### config.mk
export PLATFORM = asap7
export DESIGN_NAME = kpn_fifo_channel
export DESIGN_NICKNAME = d
export VERILOG_FILES = /design/src/rtl/kpn_fifo_channel.sv
export SDC_FILE = /design/constraint.sdc
export NUM_CORES = 1
export LEC_CHECK = 0
export BUFFER_PORTS_ARGS = -buffer_cell BUFx2_ASAP7_75t_R
export CAP_MARGIN = 20
export CORE_ASPECT_RATIO = 0.7
export CORE_UTILIZATION = 66
export CORNER = BC
export CTS_CLUSTER_SIZE = 10
export DETAILED_ROUTE_END_ITERATION = 10
export PLACE_DENSITY_LB_ADDON = 0.12
export SYNTH_ARGS = -nofsm -noshare
export SYNTH_HDL_FRONTEND = slang
export SYNTH_SLANG_ARGS = --single-unit
### constraint.sdc
# times in ps, capacitances in fF
create_clock -name clk -period 575 [get_ports clk]
set_input_delay 57.5 -clock clk [delete_from_list [all_inputs] [get_ports clk]]
set_output_delay 57.5 -clock clk [all_outputs]
set_load 2 [all_outputs]
### src/rtl/kpn_fifo_channel.sv
// kpn_fifo_channel
//   Bounded FIFO channel feeding one adder operand in the KPN datapath.
//   The channel accepts only well-formed fixed-point tokens
//   ([15:4] integer, [3:0] decimal digit 0..9), tracks occupancy and
//   records protocol violations.
//
// Ports
//   clk       in   rising-edge clock
//   reset_n   in   synchronous active-low reset
//   wr        in   push request
//   data_in   in   token to push
//   rd        in   pop request
//   data_out  out  registered head token from the last accepted pop
//   full      out  count == DEPTH
//   empty     out  count == 0
//   count     out  occupancy 0..DEPTH
//   fmt_err   out  one-cycle pulse: push dropped for a bad decimal digit
//   drop_cnt  out  saturating count of format-rejected pushes
//   ovf_err   out  sticky: valid push refused because channel was full
//   unf_err   out  sticky: pop refused because channel was empty
module kpn_fifo_channel #(
  parameter int ADDR_W = 3,
  parameter int DATA_W = 16
) (
  input  logic              clk,
  input  logic              reset_n,
  input  logic              wr,
  input  logic [DATA_W-1:0] data_in,
  input  logic              rd,
  output logic [DATA_W-1:0] data_out,
  output logic              full,
  output logic              empty,
  output logic [ADDR_W:0]   count,
  output logic              fmt_err,
  output logic [7:0]        drop_cnt,
  output logic              ovf_err,
  output logic              unf_err
);

  localparam int              DEPTH   = 1 << ADDR_W;
  localparam logic [ADDR_W:0] DEPTH_C = (ADDR_W+1)'(DEPTH);

  // Storage carries no reset; its contents are don't-care until written.
  logic [DEPTH-1:0][DATA_W-1:0] mem_q;

  logic [ADDR_W-1:0] wr_ptr_q, wr_ptr_d;
  logic [ADDR_W-1:0] rd_ptr_q, rd_ptr_d;
  logic [ADDR_W:0]   count_q,  count_d;
  logic [DATA_W-1:0] dout_q,   dout_d;
  logic [7:0]        drop_q,   drop_d;
  logic              fmt_q,    fmt_d;
  logic              ovf_q,    ovf_d;
  logic              unf_q,    unf_d;

  logic full_w, empty_w, valid_fmt, rd_ok, wr_ok;

  // Flags come from the registered count, never from a pointer compare.
  assign full_w    = (count_q == DEPTH_C);
  assign empty_w   = (count_q == '0);
  assign valid_fmt = (data_in[3:0] <= 4'd9);
  assign rd_ok     = rd && !empty_w;
  // A full channel still takes a push when a pop frees a slot this cycle.
  assign wr_ok     = wr && valid_fmt && (!full_w || rd_ok);

  always_comb begin
    wr_ptr_d = wr_ptr_q;
    rd_ptr_d = rd_ptr_q;
    count_d  = count_q;
    dout_d   = dout_q;
    drop_d   = drop_q;
    fmt_d    = 1'b0;
    ovf_d    = ovf_q;
    unf_d    = unf_q;

    if (wr_ok) wr_ptr_d = wr_ptr_q + 1'b1;

    if (rd_ok) begin
      dout_d   = mem_q[rd_ptr_q];
      rd_ptr_d = rd_ptr_q + 1'b1;
    end

    case ({wr_ok, rd_ok})
      2'b10:   count_d = count_q + 1'b1;
      2'b01:   count_d = count_q - 1'b1;
      default: count_d = count_q;
    endcase

    // Format drops never count as overflow, even when full.
    if (wr && !valid_fmt) begin
      fmt_d = 1'b1;
      if (drop_q != 8'hFF) drop_d = drop_q + 8'd1;
    end

    if (wr && valid_fmt && full_w && !rd_ok) ovf_d = 1'b1;
    if (rd && empty_w)                       unf_d = 1'b1;
  end

  always_ff @(posedge clk) begin
    if (!reset_n) begin
      wr_ptr_q <= '0;
      rd_ptr_q <= '0;
      count_q  <= '0;
      dout_q   <= '0;
      drop_q   <= '0;
      fmt_q    <= 1'b0;
      ovf_q    <= 1'b0;
      unf_q    <= 1'b0;
    end else begin
      wr_ptr_q <= wr_ptr_d;
      rd_ptr_q <= rd_ptr_d;
      count_q  <= count_d;
      dout_q   <= dout_d;
      drop_q   <= drop_d;
      fmt_q    <= fmt_d;
      ovf_q    <= ovf_d;
      unf_q    <= unf_d;
    end
  end

  always_ff @(posedge clk) begin
    if (reset_n && wr_ok) mem_q[wr_ptr_q] <= data_in;
  end

  assign data_out = dout_q;
  assign full     = full_w;
  assign empty    = empty_w;
  assign count    = count_q;
  assign fmt_err  = fmt_q;
  assign drop_cnt = drop_q;
  assign ovf_err  = ovf_q;
  assign unf_err  = unf_q;

endmodule
==> results of run 1 <==
## layout make-up
cell class / instances / area share (%)
clock inverter: 4 / 0.240
clock buffer: 24 / 3.49
timing repair buffer: 57 / 3.91
tap: 80 / 1.92
inverter: 166 / 5.97
multi-input combinational: 544 / 44.9
sequential: 165 / 39.6
## routing by layer
metal	up-vias	track usage [%]	share of wire, %
M6	0	0	0
M2	4747	31.7	36
M3	771	25.9	48
M4	58	3.65	14
M7	-	0	0
M1	3310	-	-
M5	2	2.50	2.0
## synth_stat cells (all sizes together)
cell	number	share of area (%)
AOI211	5	0.75
OR2	3	0.23
AO32	17	1.7
AOI221	1	0.18
OR3	40	3.0
AOI21	4	0.40
AND2	27	2.0
NAND2	69	5.2
AO211	1	0.20
AND4	98	8.6
AO22	1	0.11
OA21	37	3.2
DFFHQN	165	41
OR4	36	3.2
OAI21	5	0.50
BUF	85	5.6
FA	1	0.18
INV	166	6.2
XOR2	1	0.14
NOR2	6	0.45
AND3	12	0.90
NOR3	1	0.14
AO21	99	7.7
OR5	8	0.83
XNOR2	4	0.55
OA211	68	6.8
## power by group
group	switching, uW	leakage (uW)	internal [uW]
Clock	159	0.00412	204
Sequential	33.1	0.0269	535
Combinational	218	0.0493	215
Total	410	0.0803	954
## critical path, cell delays in order, from the launching register on
cell	delay (ps)
DFFHQNx1	109
INVx1	106
OA211x2	65
OR3x1	21
AO32x1	23
## through the flow
stage	instance area (sq um)	total power, uW	hold slack (ps)	instances
after CTS	121	1350	21.5	1038
after floorplan	117	942	35.5	960
after detailed placement	117	996	36.8	1010
after global placement	117	991	36.4	1010
final	122	1360	22.4	1040
after global routing	122	1390	19.9	1040
## state kept, by name (all words and copies together) (netlist names)
signal	flops
unf_err	1
mem_q	128
fmt_err	1
data_out	16
drop_cnt	8
rd_ptr_q	3
ovf_err	1
count	4
wr_ptr_q	3
## logic make-up after synthesis
logic type	count (synthesis)
buffers and inverters	251
and+or+nand+nor	300
adders and majority gates	1
AOI/OAI and AO/OA	238
DFF	165
xor gates and xnor gates	5
## placed cells by master (no fill, tap or decap), drive strengths merged, types with 27 or more instances in the layout
| cell type | Yosys | layout |
|---|---|---|
| INV | 166 | 170 |
| OA21 | 37 | 37 |
| BUF | 85 | 81 |
| OR3 | 40 | 40 |
| AO21 | 99 | 99 |
| AND4 | 98 | 98 |
| OA211 | 68 | 68 |
| OR4 | 36 | 36 |
| NAND2 | 69 | 69 |
| AND2 | 27 | 27 |
| DFFHQN | 165 | 165 |
## worst min path at each step
stage               startpoint        end  slack [ps]  depth (start not counted)
floorplan            mem_q[33]  mem_q[33]          36                          1
global placement     mem_q[65]  mem_q[65]          36                          1
detailed placement   mem_q[97]  mem_q[97]          37                          1
CTS                         rd   count[3]          22                          3
global route                rd   count[3]          20                          3
finish                      rd   count[3]          22                          3
==> summary.txt, run 1 <==
Cells and area
  • Fin util: 71.2%
  • Total area of multi-input combinational cells: 54.7 sq um
  • Fraction of final layout cells with drive strength greater than 1: 26.0%
  • Synthesis-to-finish area growth: 4.39%
  • Final #Nets: 972
  • Sequential cell area in the final layout: 48.2 sq um
  • # diodes: 0
  • Final-layout fill cell count: 866

Global routing
  • All-Layer GR Usage: 13.1%
  • Total global routing overflow: 0
  • Global-route wire length before repair: 4.04 mm
  • Number of global-route vias before repair: 7989
  • Pin count of the biggest net entering global routing: 132

Clock network
  • Latest clock arrival within the worst-skew pair: 62 ps
  • Clock tree from TritonCTS: built
  • Root Driver: BUFx4
  • Clock transition at the registers of the reported paths: 12 ps
  • Number of H-tree levels: 4
  • Number of buffers inserted by post-CTS setup repair: 0
  • Clock buffers created by TritonCTS: 17
  • Max clock buf depth: 2
  • CTS Hold Bufs: 0
  • Sinks on Clock Net: 165
  • Resize count post-CTS: 0

Floorplan
  • Die Wd: 17.9 um
  • Height of the die: 13.1 um
  • FP Rows: 40
  • I/O pin cnt: 53
  • Initial standard-cell utilization of the core: 68.2%
  • Area enclosed by the die boundary: 235 sq um
  • Core Area: 171 sq um

Timing
  • Setup TNS after final layout: 0 ps
  • Worst rel slew slack: 19.9%
  • Time the worst path needs with I/O delays and setup: 336 ps
  • Setup Skew: 4.07 ps
  • Number of setup violations in the final report: 0
  • Final number of hold-violating endpoints: 0
  • Setup repair after global routing missed its margin: no
  • F_max: 2970 MHz
  • Slew at the pin closest to its max-slew limit: 256 ps
  • Number of pins exceeding their max-slew limit in the final report: 0
  • Final critical-path setup slack: 239 ps
  • Period utilisation layout: 58.5%

Hold path
  • Type of the tightest min-delay check: in2reg

Worst setup path
  • FF-to-FF End: data_out[10]
  • Startpoint Class: register
  • Required @ worst endpoint: 634 ps
  • Start point of the critical path: rd_ptr_q[1]
  • CP Class: reg2reg
  • R2r setup slk: 239 ps
  • Kind of end point of the critical path: register
  • Arrival time reported for the critical path endpoint: 396 ps
  • Worst R2R Path Depth: 4
  • Worst R2R Start: rd_ptr_q[1]
  • Worst-path maximum fanout: 35
  • Destination of the critical timing path: data_out[10]

Routing
  • Aggregate routed wire length: 2.58 mm
  • Total via count after detailed routing: 8888
  • Routed M4 length: 361 um
  • Routed length per placed instance: 2.48 um
  • M3 routed WL: 1.22 mm
  • Drt initial violations: 250
  • ANT nets after route: 0
  • Vias per cell: 8.55
  • Number of iterations in the first detailed-routing pass: 4
  • WL M2: 936 um
  • Number of remaining DRC errors: 0

Placement
  • Buffers on Ports: 52
  • Placed wire-length estimate: 1.48 mm
  • Last weighted congestion value of the routability-driven placer: 0.568
  • Minimum setup slack after placement: 227 ps

Power and ir drop
  • Leakage: 0.0803 uW
  • Power density normalized to cell area: 11200 nW/um^2
  • Maximum ir drop on the vdd rail: 0.00538 V

Synthesis
  • Area share of xor/xnor cells in the synthesized design: 0.688%
  • Arithmetic-cell share of the synthesized area counting full adders, half adders and majority gates: 0.175%
  • Complex-gate fraction of the synthesized area: 21.6%
  • Fraction of the yosys area taken by sequential cells: 41.3%
  • Syn Area/Cell: 0.121 sq um
  • Combinational family with the most area after synthesis: simple AND/OR/NAND/NOR gates
  • Post-Synthesis Net Count: 981
  • Synthesized cell area: 117 sq um
  • Simple logic cell fraction of the synthesized area: 24.5%
  • Post-synthesis sequential element count: 165
  • Synth Warn #: 1
  • Number of distinct standard cells referenced by the synthesized netlist: 30
  • Cells after synthesis: 960

Run status
  • Run status: completed

Run
  • MaxCap Viol Count: 0
No activity file was read; power rests on OpenSTA's default activity.
==> run 2: changes to the inputs <==
CORE_UTILIZATION = 55   (was 66)
clock period = 300 ps   (was 575 ps; I/O delays follow)
==> summary.txt, run 2 (synthesis gave the netlist of run 1 again) <==
Run status
  • Run status: completed

Clock network
  • Root Driver: BUFx4
  • CTS Hold Bufs: 16
  • Latest clock arrival within the worst-skew pair: 63 ps
  • Sinks on Clock Net: 165
  • Number of H-tree levels: 4
  • Clock buffers created by TritonCTS: 17
  • Clock tree from TritonCTS: built
  • Clock transition at the registers of the reported paths: 13 ps
  • Number of buffers inserted by post-CTS setup repair: 0
  • Max clock buf depth: 2
  • Resize count post-CTS: 0

Timing
  • Final number of hold-violating endpoints: 0
  • Period utilisation layout: 94.3%
  • Number of setup violations in the final report: 0
  • Slew at the pin closest to its max-slew limit: 199 ps
  • F_max: 3540 MHz
  • Setup Skew: 3.86 ps
  • Time the worst path needs with I/O delays and setup: 283 ps
  • Setup TNS after final layout: 0 ps
  • Setup repair after global routing missed its margin: no
  • Number of pins exceeding their max-slew limit in the final report: 0
  • Worst rel slew slack: 37.9%

Global routing
  • Number of global-route vias before repair: 7611
  • Global-route wire length before repair: 4.16 mm
  • Pin count of the biggest net entering global routing: 102
  • Total global routing overflow: 0
  • All-Layer GR Usage: 12.2%

Worst setup path
  • Worst R2R Start: count[0]
  • Required @ worst endpoint: 355 ps
  • Kind of end point of the critical path: register
  • Startpoint Class: register
  • Worst-path maximum fanout: 101
  • R2r setup slk: 17 ps
  • FF-to-FF End: wr_ptr_q[0]
  • Arrival time reported for the critical path endpoint: 337 ps
  • CP Class: reg2reg
  • Worst R2R Path Depth: 5

Routing
  • Number of iterations in the first detailed-routing pass: 4
  • Aggregate routed wire length: 2.73 mm
  • Routed length per placed instance: 2.52 um
  • Vias per cell: 8.18
  • Number of remaining DRC errors: 0
  • ANT nets after route: 0
  • Total via count after detailed routing: 8858
  • Drt initial violations: 279

Cells and area
  • Final Instance Count excl. Fillers: 1083
  • Most common library cell in the layout ignoring fill and taps: INVx1
  • Top library cells by usage in the layout, fill and taps aside: INVx1 (166), DFFHQNx1 (163), AND4x1 (98)
  • Fraction of final layout cells with drive strength greater than 1: 28.6%
  • Final #Nets: 1003
  • # diodes: 0
  • Synthesis-to-finish area growth: 8.30%
  • Max FFs per register: 128
  • Register with the highest flop count: mem_q

Placement
  • # placed instances: 1035
  • Buffers on Ports: 52
  • Last weighted congestion value of the routability-driven placer: 0.571
  • Placed wire-length estimate: 1.61 mm

Floorplan
  • Height of the die: 14.2 um
  • Initial standard-cell utilization of the core: 56.6%
  • Core Area: 206 sq um
  • Die Wd: 19.4 um
  • Area enclosed by the die boundary: 275 sq um
  • I/O pin cnt: 53
  • FP Rows: 44

Power and ir drop
  • Power density normalized to cell area: 22200 nW/um^2
  • Final Power: 2800 uW
  • Leakage: 0.0845 uW
  • Maximum ir drop on the vdd rail: 0.00610 V

Hold path
  • Type of the tightest min-delay check: in2reg
  • Hold-critical path depth: 3
  • Hold Startpoint: data_in[4]
  • Hold endpoint: mem_q[68]

Run
  • MaxCap Viol Count: 0
-- run 2: cell types whose count changed in the layout (fill, tap and decap cells not counted), sizes merged --
cell	delta
BUF	+33
INV	+2
-- run 2: metal layers --
metal,global-route usage (%),vias up,routed length [um]
M2,30.6,4802,1130
M3,22.1,614,1190
M6,0,0,0
M5,2.32,0,55
M4,4.28,65,344
M7,0,-,0
M1,-,3377,-
-- run 2: where the power goes --
part	internal [uW]	switching (uW)	total [uW]
clock	568	340	908
combinational	386	415	801
sequential	1020	68.7	1090
-- run 2: worst max-delay path, stage by stage, from the launching register on --
cell,delay [ps]
DFFHQNx1,49
AND3x1,34
AOI211x1,40
BUFx24,37
XNOR2x2,41
AND2x2,15
-- run 2: cell type report --
type                            instances  area [sq um]
Clock buffer                           26          5.89
Timing Repair Buffer                   88          7.23
Fill cell                            1150          79.7
Tap cell                               88          2.57
Sequential cell                       165          48.2
Inverter                              166          7.26
Multi-Input combinational cell        544          54.7
Clock inverter                          6         0.496
-- run 2: worst max path at each step --
stage	start	endpoint	slack [ps]	depth (start not counted)
finish	count[0]	wr_ptr_q[0]	17	5
global route	count[0]	wr_ptr_q[0]	46	5
CTS	count[0]	wr_ptr_q[0]	75	5
detailed placement	data_in[2]	mem_q[10]	72	5
global placement	data_in[2]	mem_q[86]	73	5
floorplan	count[0]	count[2]	88	8
-- run 2: per-stage QoR --
stage / hold slack, ps / setup WS (ps) / area [sq um] / util [%]
floorplan: 35.5 / 87.6 / 117 / -
global placement: 36.5 / 72.5 / 119 / 57.7
detailed placement: 36.7 / 72.4 / 119 / 57.7
CTS: 0.347 / 74.6 / 126 / 61.3
global route: 0.475 / 46.4 / 126 / 61.3
finish: 2.62 / 17.2 / 126 / 61.3
==> run 3: changes to the inputs <==
PLACE_DENSITY = 0.77   (was not set)
PLACE_DENSITY_LB_ADDON = not set   (was 0.12)
==> summary.txt, run 3 (synthesis gave the netlist of run 1 again) <==
Floorplan
  • Die Wd: 19.4 um
  • Initial standard-cell utilization of the core: 56.6%
  • Core Area: 206 sq um
  • Height of the die: 14.2 um
  • FP Rows: 44
  • I/O pin cnt: 53
  • Area enclosed by the die boundary: 275 sq um

Routing
  • Total via count after detailed routing: 8907
  • Routed length per placed instance: 2.37 um
  • Number of iterations in the first detailed-routing pass: 4
  • Number of remaining DRC errors: 0
  • Drt initial violations: 286
  • Vias per cell: 8.19
  • Aggregate routed wire length: 2.57 mm
  • ANT nets after route: 0

Cells and area
  • Register with the highest flop count: mem_q
  • Synthesis-to-finish area growth: 7.64%
  • Top library cells by usage in the layout, fill and taps aside: INVx1 (166), DFFHQNx1 (163), AND4x1 (98)
  • # diodes: 0
  • Fraction of final layout cells with drive strength greater than 1: 28.9%
  • Final #Nets: 1007
  • Max FFs per register: 128
  • Most common library cell in the layout ignoring fill and taps: INVx1

Timing
  • Slew at the pin closest to its max-slew limit: 157 ps
  • Number of setup violations in the final report: 0
  • Setup repair after global routing missed its margin: no
  • Number of pins exceeding their max-slew limit in the final report: 0
  • F_max: 4250 MHz
  • Setup Skew: 4.35 ps
  • Time the worst path needs with I/O delays and setup: 236 ps
  • Final number of hold-violating endpoints: 0
  • Final worst hold slack: 1.72 ps
  • Period utilisation layout: 78.5%
  • Setup TNS after final layout: 0 ps
  • Final critical-path setup slack: 64.5 ps
  • Worst rel slew slack: 50.8%

Worst setup path
  • Required @ worst endpoint: 360 ps
  • Startpoint Class: register
  • Arrival time reported for the critical path endpoint: 295 ps
  • Worst-path maximum fanout: 19
  • Worst R2R Path Depth: 5
  • CP Class: reg2reg
  • Kind of end point of the critical path: register

Clock network
  • Root Driver: BUFx4
  • Max clock buf depth: 2
  • Clock buffers created by TritonCTS: 17
  • Clock tree from TritonCTS: built
  • Latest clock arrival within the worst-skew pair: 64 ps
  • Sinks on Clock Net: 165
  • Clock transition at the registers of the reported paths: 13 ps
  • Number of H-tree levels: 4
  • Number of buffers inserted by post-CTS setup repair: 0

Global routing
  • Number of global-route vias before repair: 7735
  • Global-route wire length before repair: 3.98 mm
  • Most Crowded Layer GR: M2
  • All-Layer GR Usage: 11.5%
  • M2 track demand over resource in global routing: 28.4%
  • Fraction of M4 tracks used by global routing: 3.48%
  • Pin count of the biggest net entering global routing: 101
  • Total global routing overflow: 0
  • M3 track utilization from global routing: 21.2%

Power and ir drop
  • Final Power: 2700 uW
  • Maximum ir drop on the vdd rail: 0.00644 V
  • Leakage: 0.0836 uW
  • Power density normalized to cell area: 21500 nW/um^2

Hold path
  • Hold-critical path depth: 3
  • Type of the tightest min-delay check: in2reg

Run status
  • Run status: completed

Placement
  • Buffers on Ports: 52
  • Minimum setup slack after placement: 59.2 ps
  • Placed wire-length estimate: 1.57 mm
  • Last weighted congestion value of the routability-driven placer: 0.575

Run
  • MaxCap Viol Count: 0
[run 3: changes by cell type in the layout (fill, tap and decap cells not counted), sizes merged]
cell | before | now
BUF | 114 | 120
INV | 172 | 170
[run 3: worst paths after layout]
check	start	slack (ps)	end
min reg2reg	mem_q[97]	37	mem_q[97]
min	data_in[2]	2	mem_q[66]
max	count[0]	64	mem_q[118]
max reg2reg	count[0]	64	mem_q[118]
[run 3: area by class of cell]
type / count / area, sq um
Clock buffer: 28 / 5.23
Clock inverter: 4 / 0.335
Fill cell: 1076 / 80.4
Inverter: 166 / 7.26
Multi-Input combinational cell: 544 / 54.7
Sequential cell: 165 / 48.2
Tap cell: 88 / 2.57
Timing Repair Buffer: 92 / 7.28
[run 3: report_power, final]
part	switching, uW	total (uW)	internal (uW)
logic	402	792	390
registers	82.4	1110	1020
clock network	323	806	482
total	807	2700	1900
[run 3: through the flow]
stage	instance area [sq um]	std cells	util, %
6_report	126	1087	60.9
5_1_grt	126	1087	60.9
4_1_cts	125	1086	60.9
3_5_place_dp	119	1038	57.6
3_3_place_gp	119	1038	57.6
2_1_floorplan	117	960	-
[run 3: per-layer routing]
metal / share of wire (%) / up-vias / routed length [um]
M2: 40 / 4839 / 1030
M6: 0 / 0 / 0
M1: - / 3384 / -
M3: 45 / 613 / 1160
M7: 0 / - / 0
M4: 13 / 71 / 330
M5: 2.1 / 0 / 53
[run 3: what timing repair did]
item                                   in CTS  in global routing
endpoints found under the hold margin      76                  1
hold buffers                               16                  1
setup endpoints to repair                   0                  0
resized for setup                           0                  0
[run 3: worst max-delay path: stages (launching register included)]
cell and delay, ps:
DFFHQNx1 49, AND3x1 33, AOI211x1 27, BUFx3 33, AND3x1 51, OA21x2 32
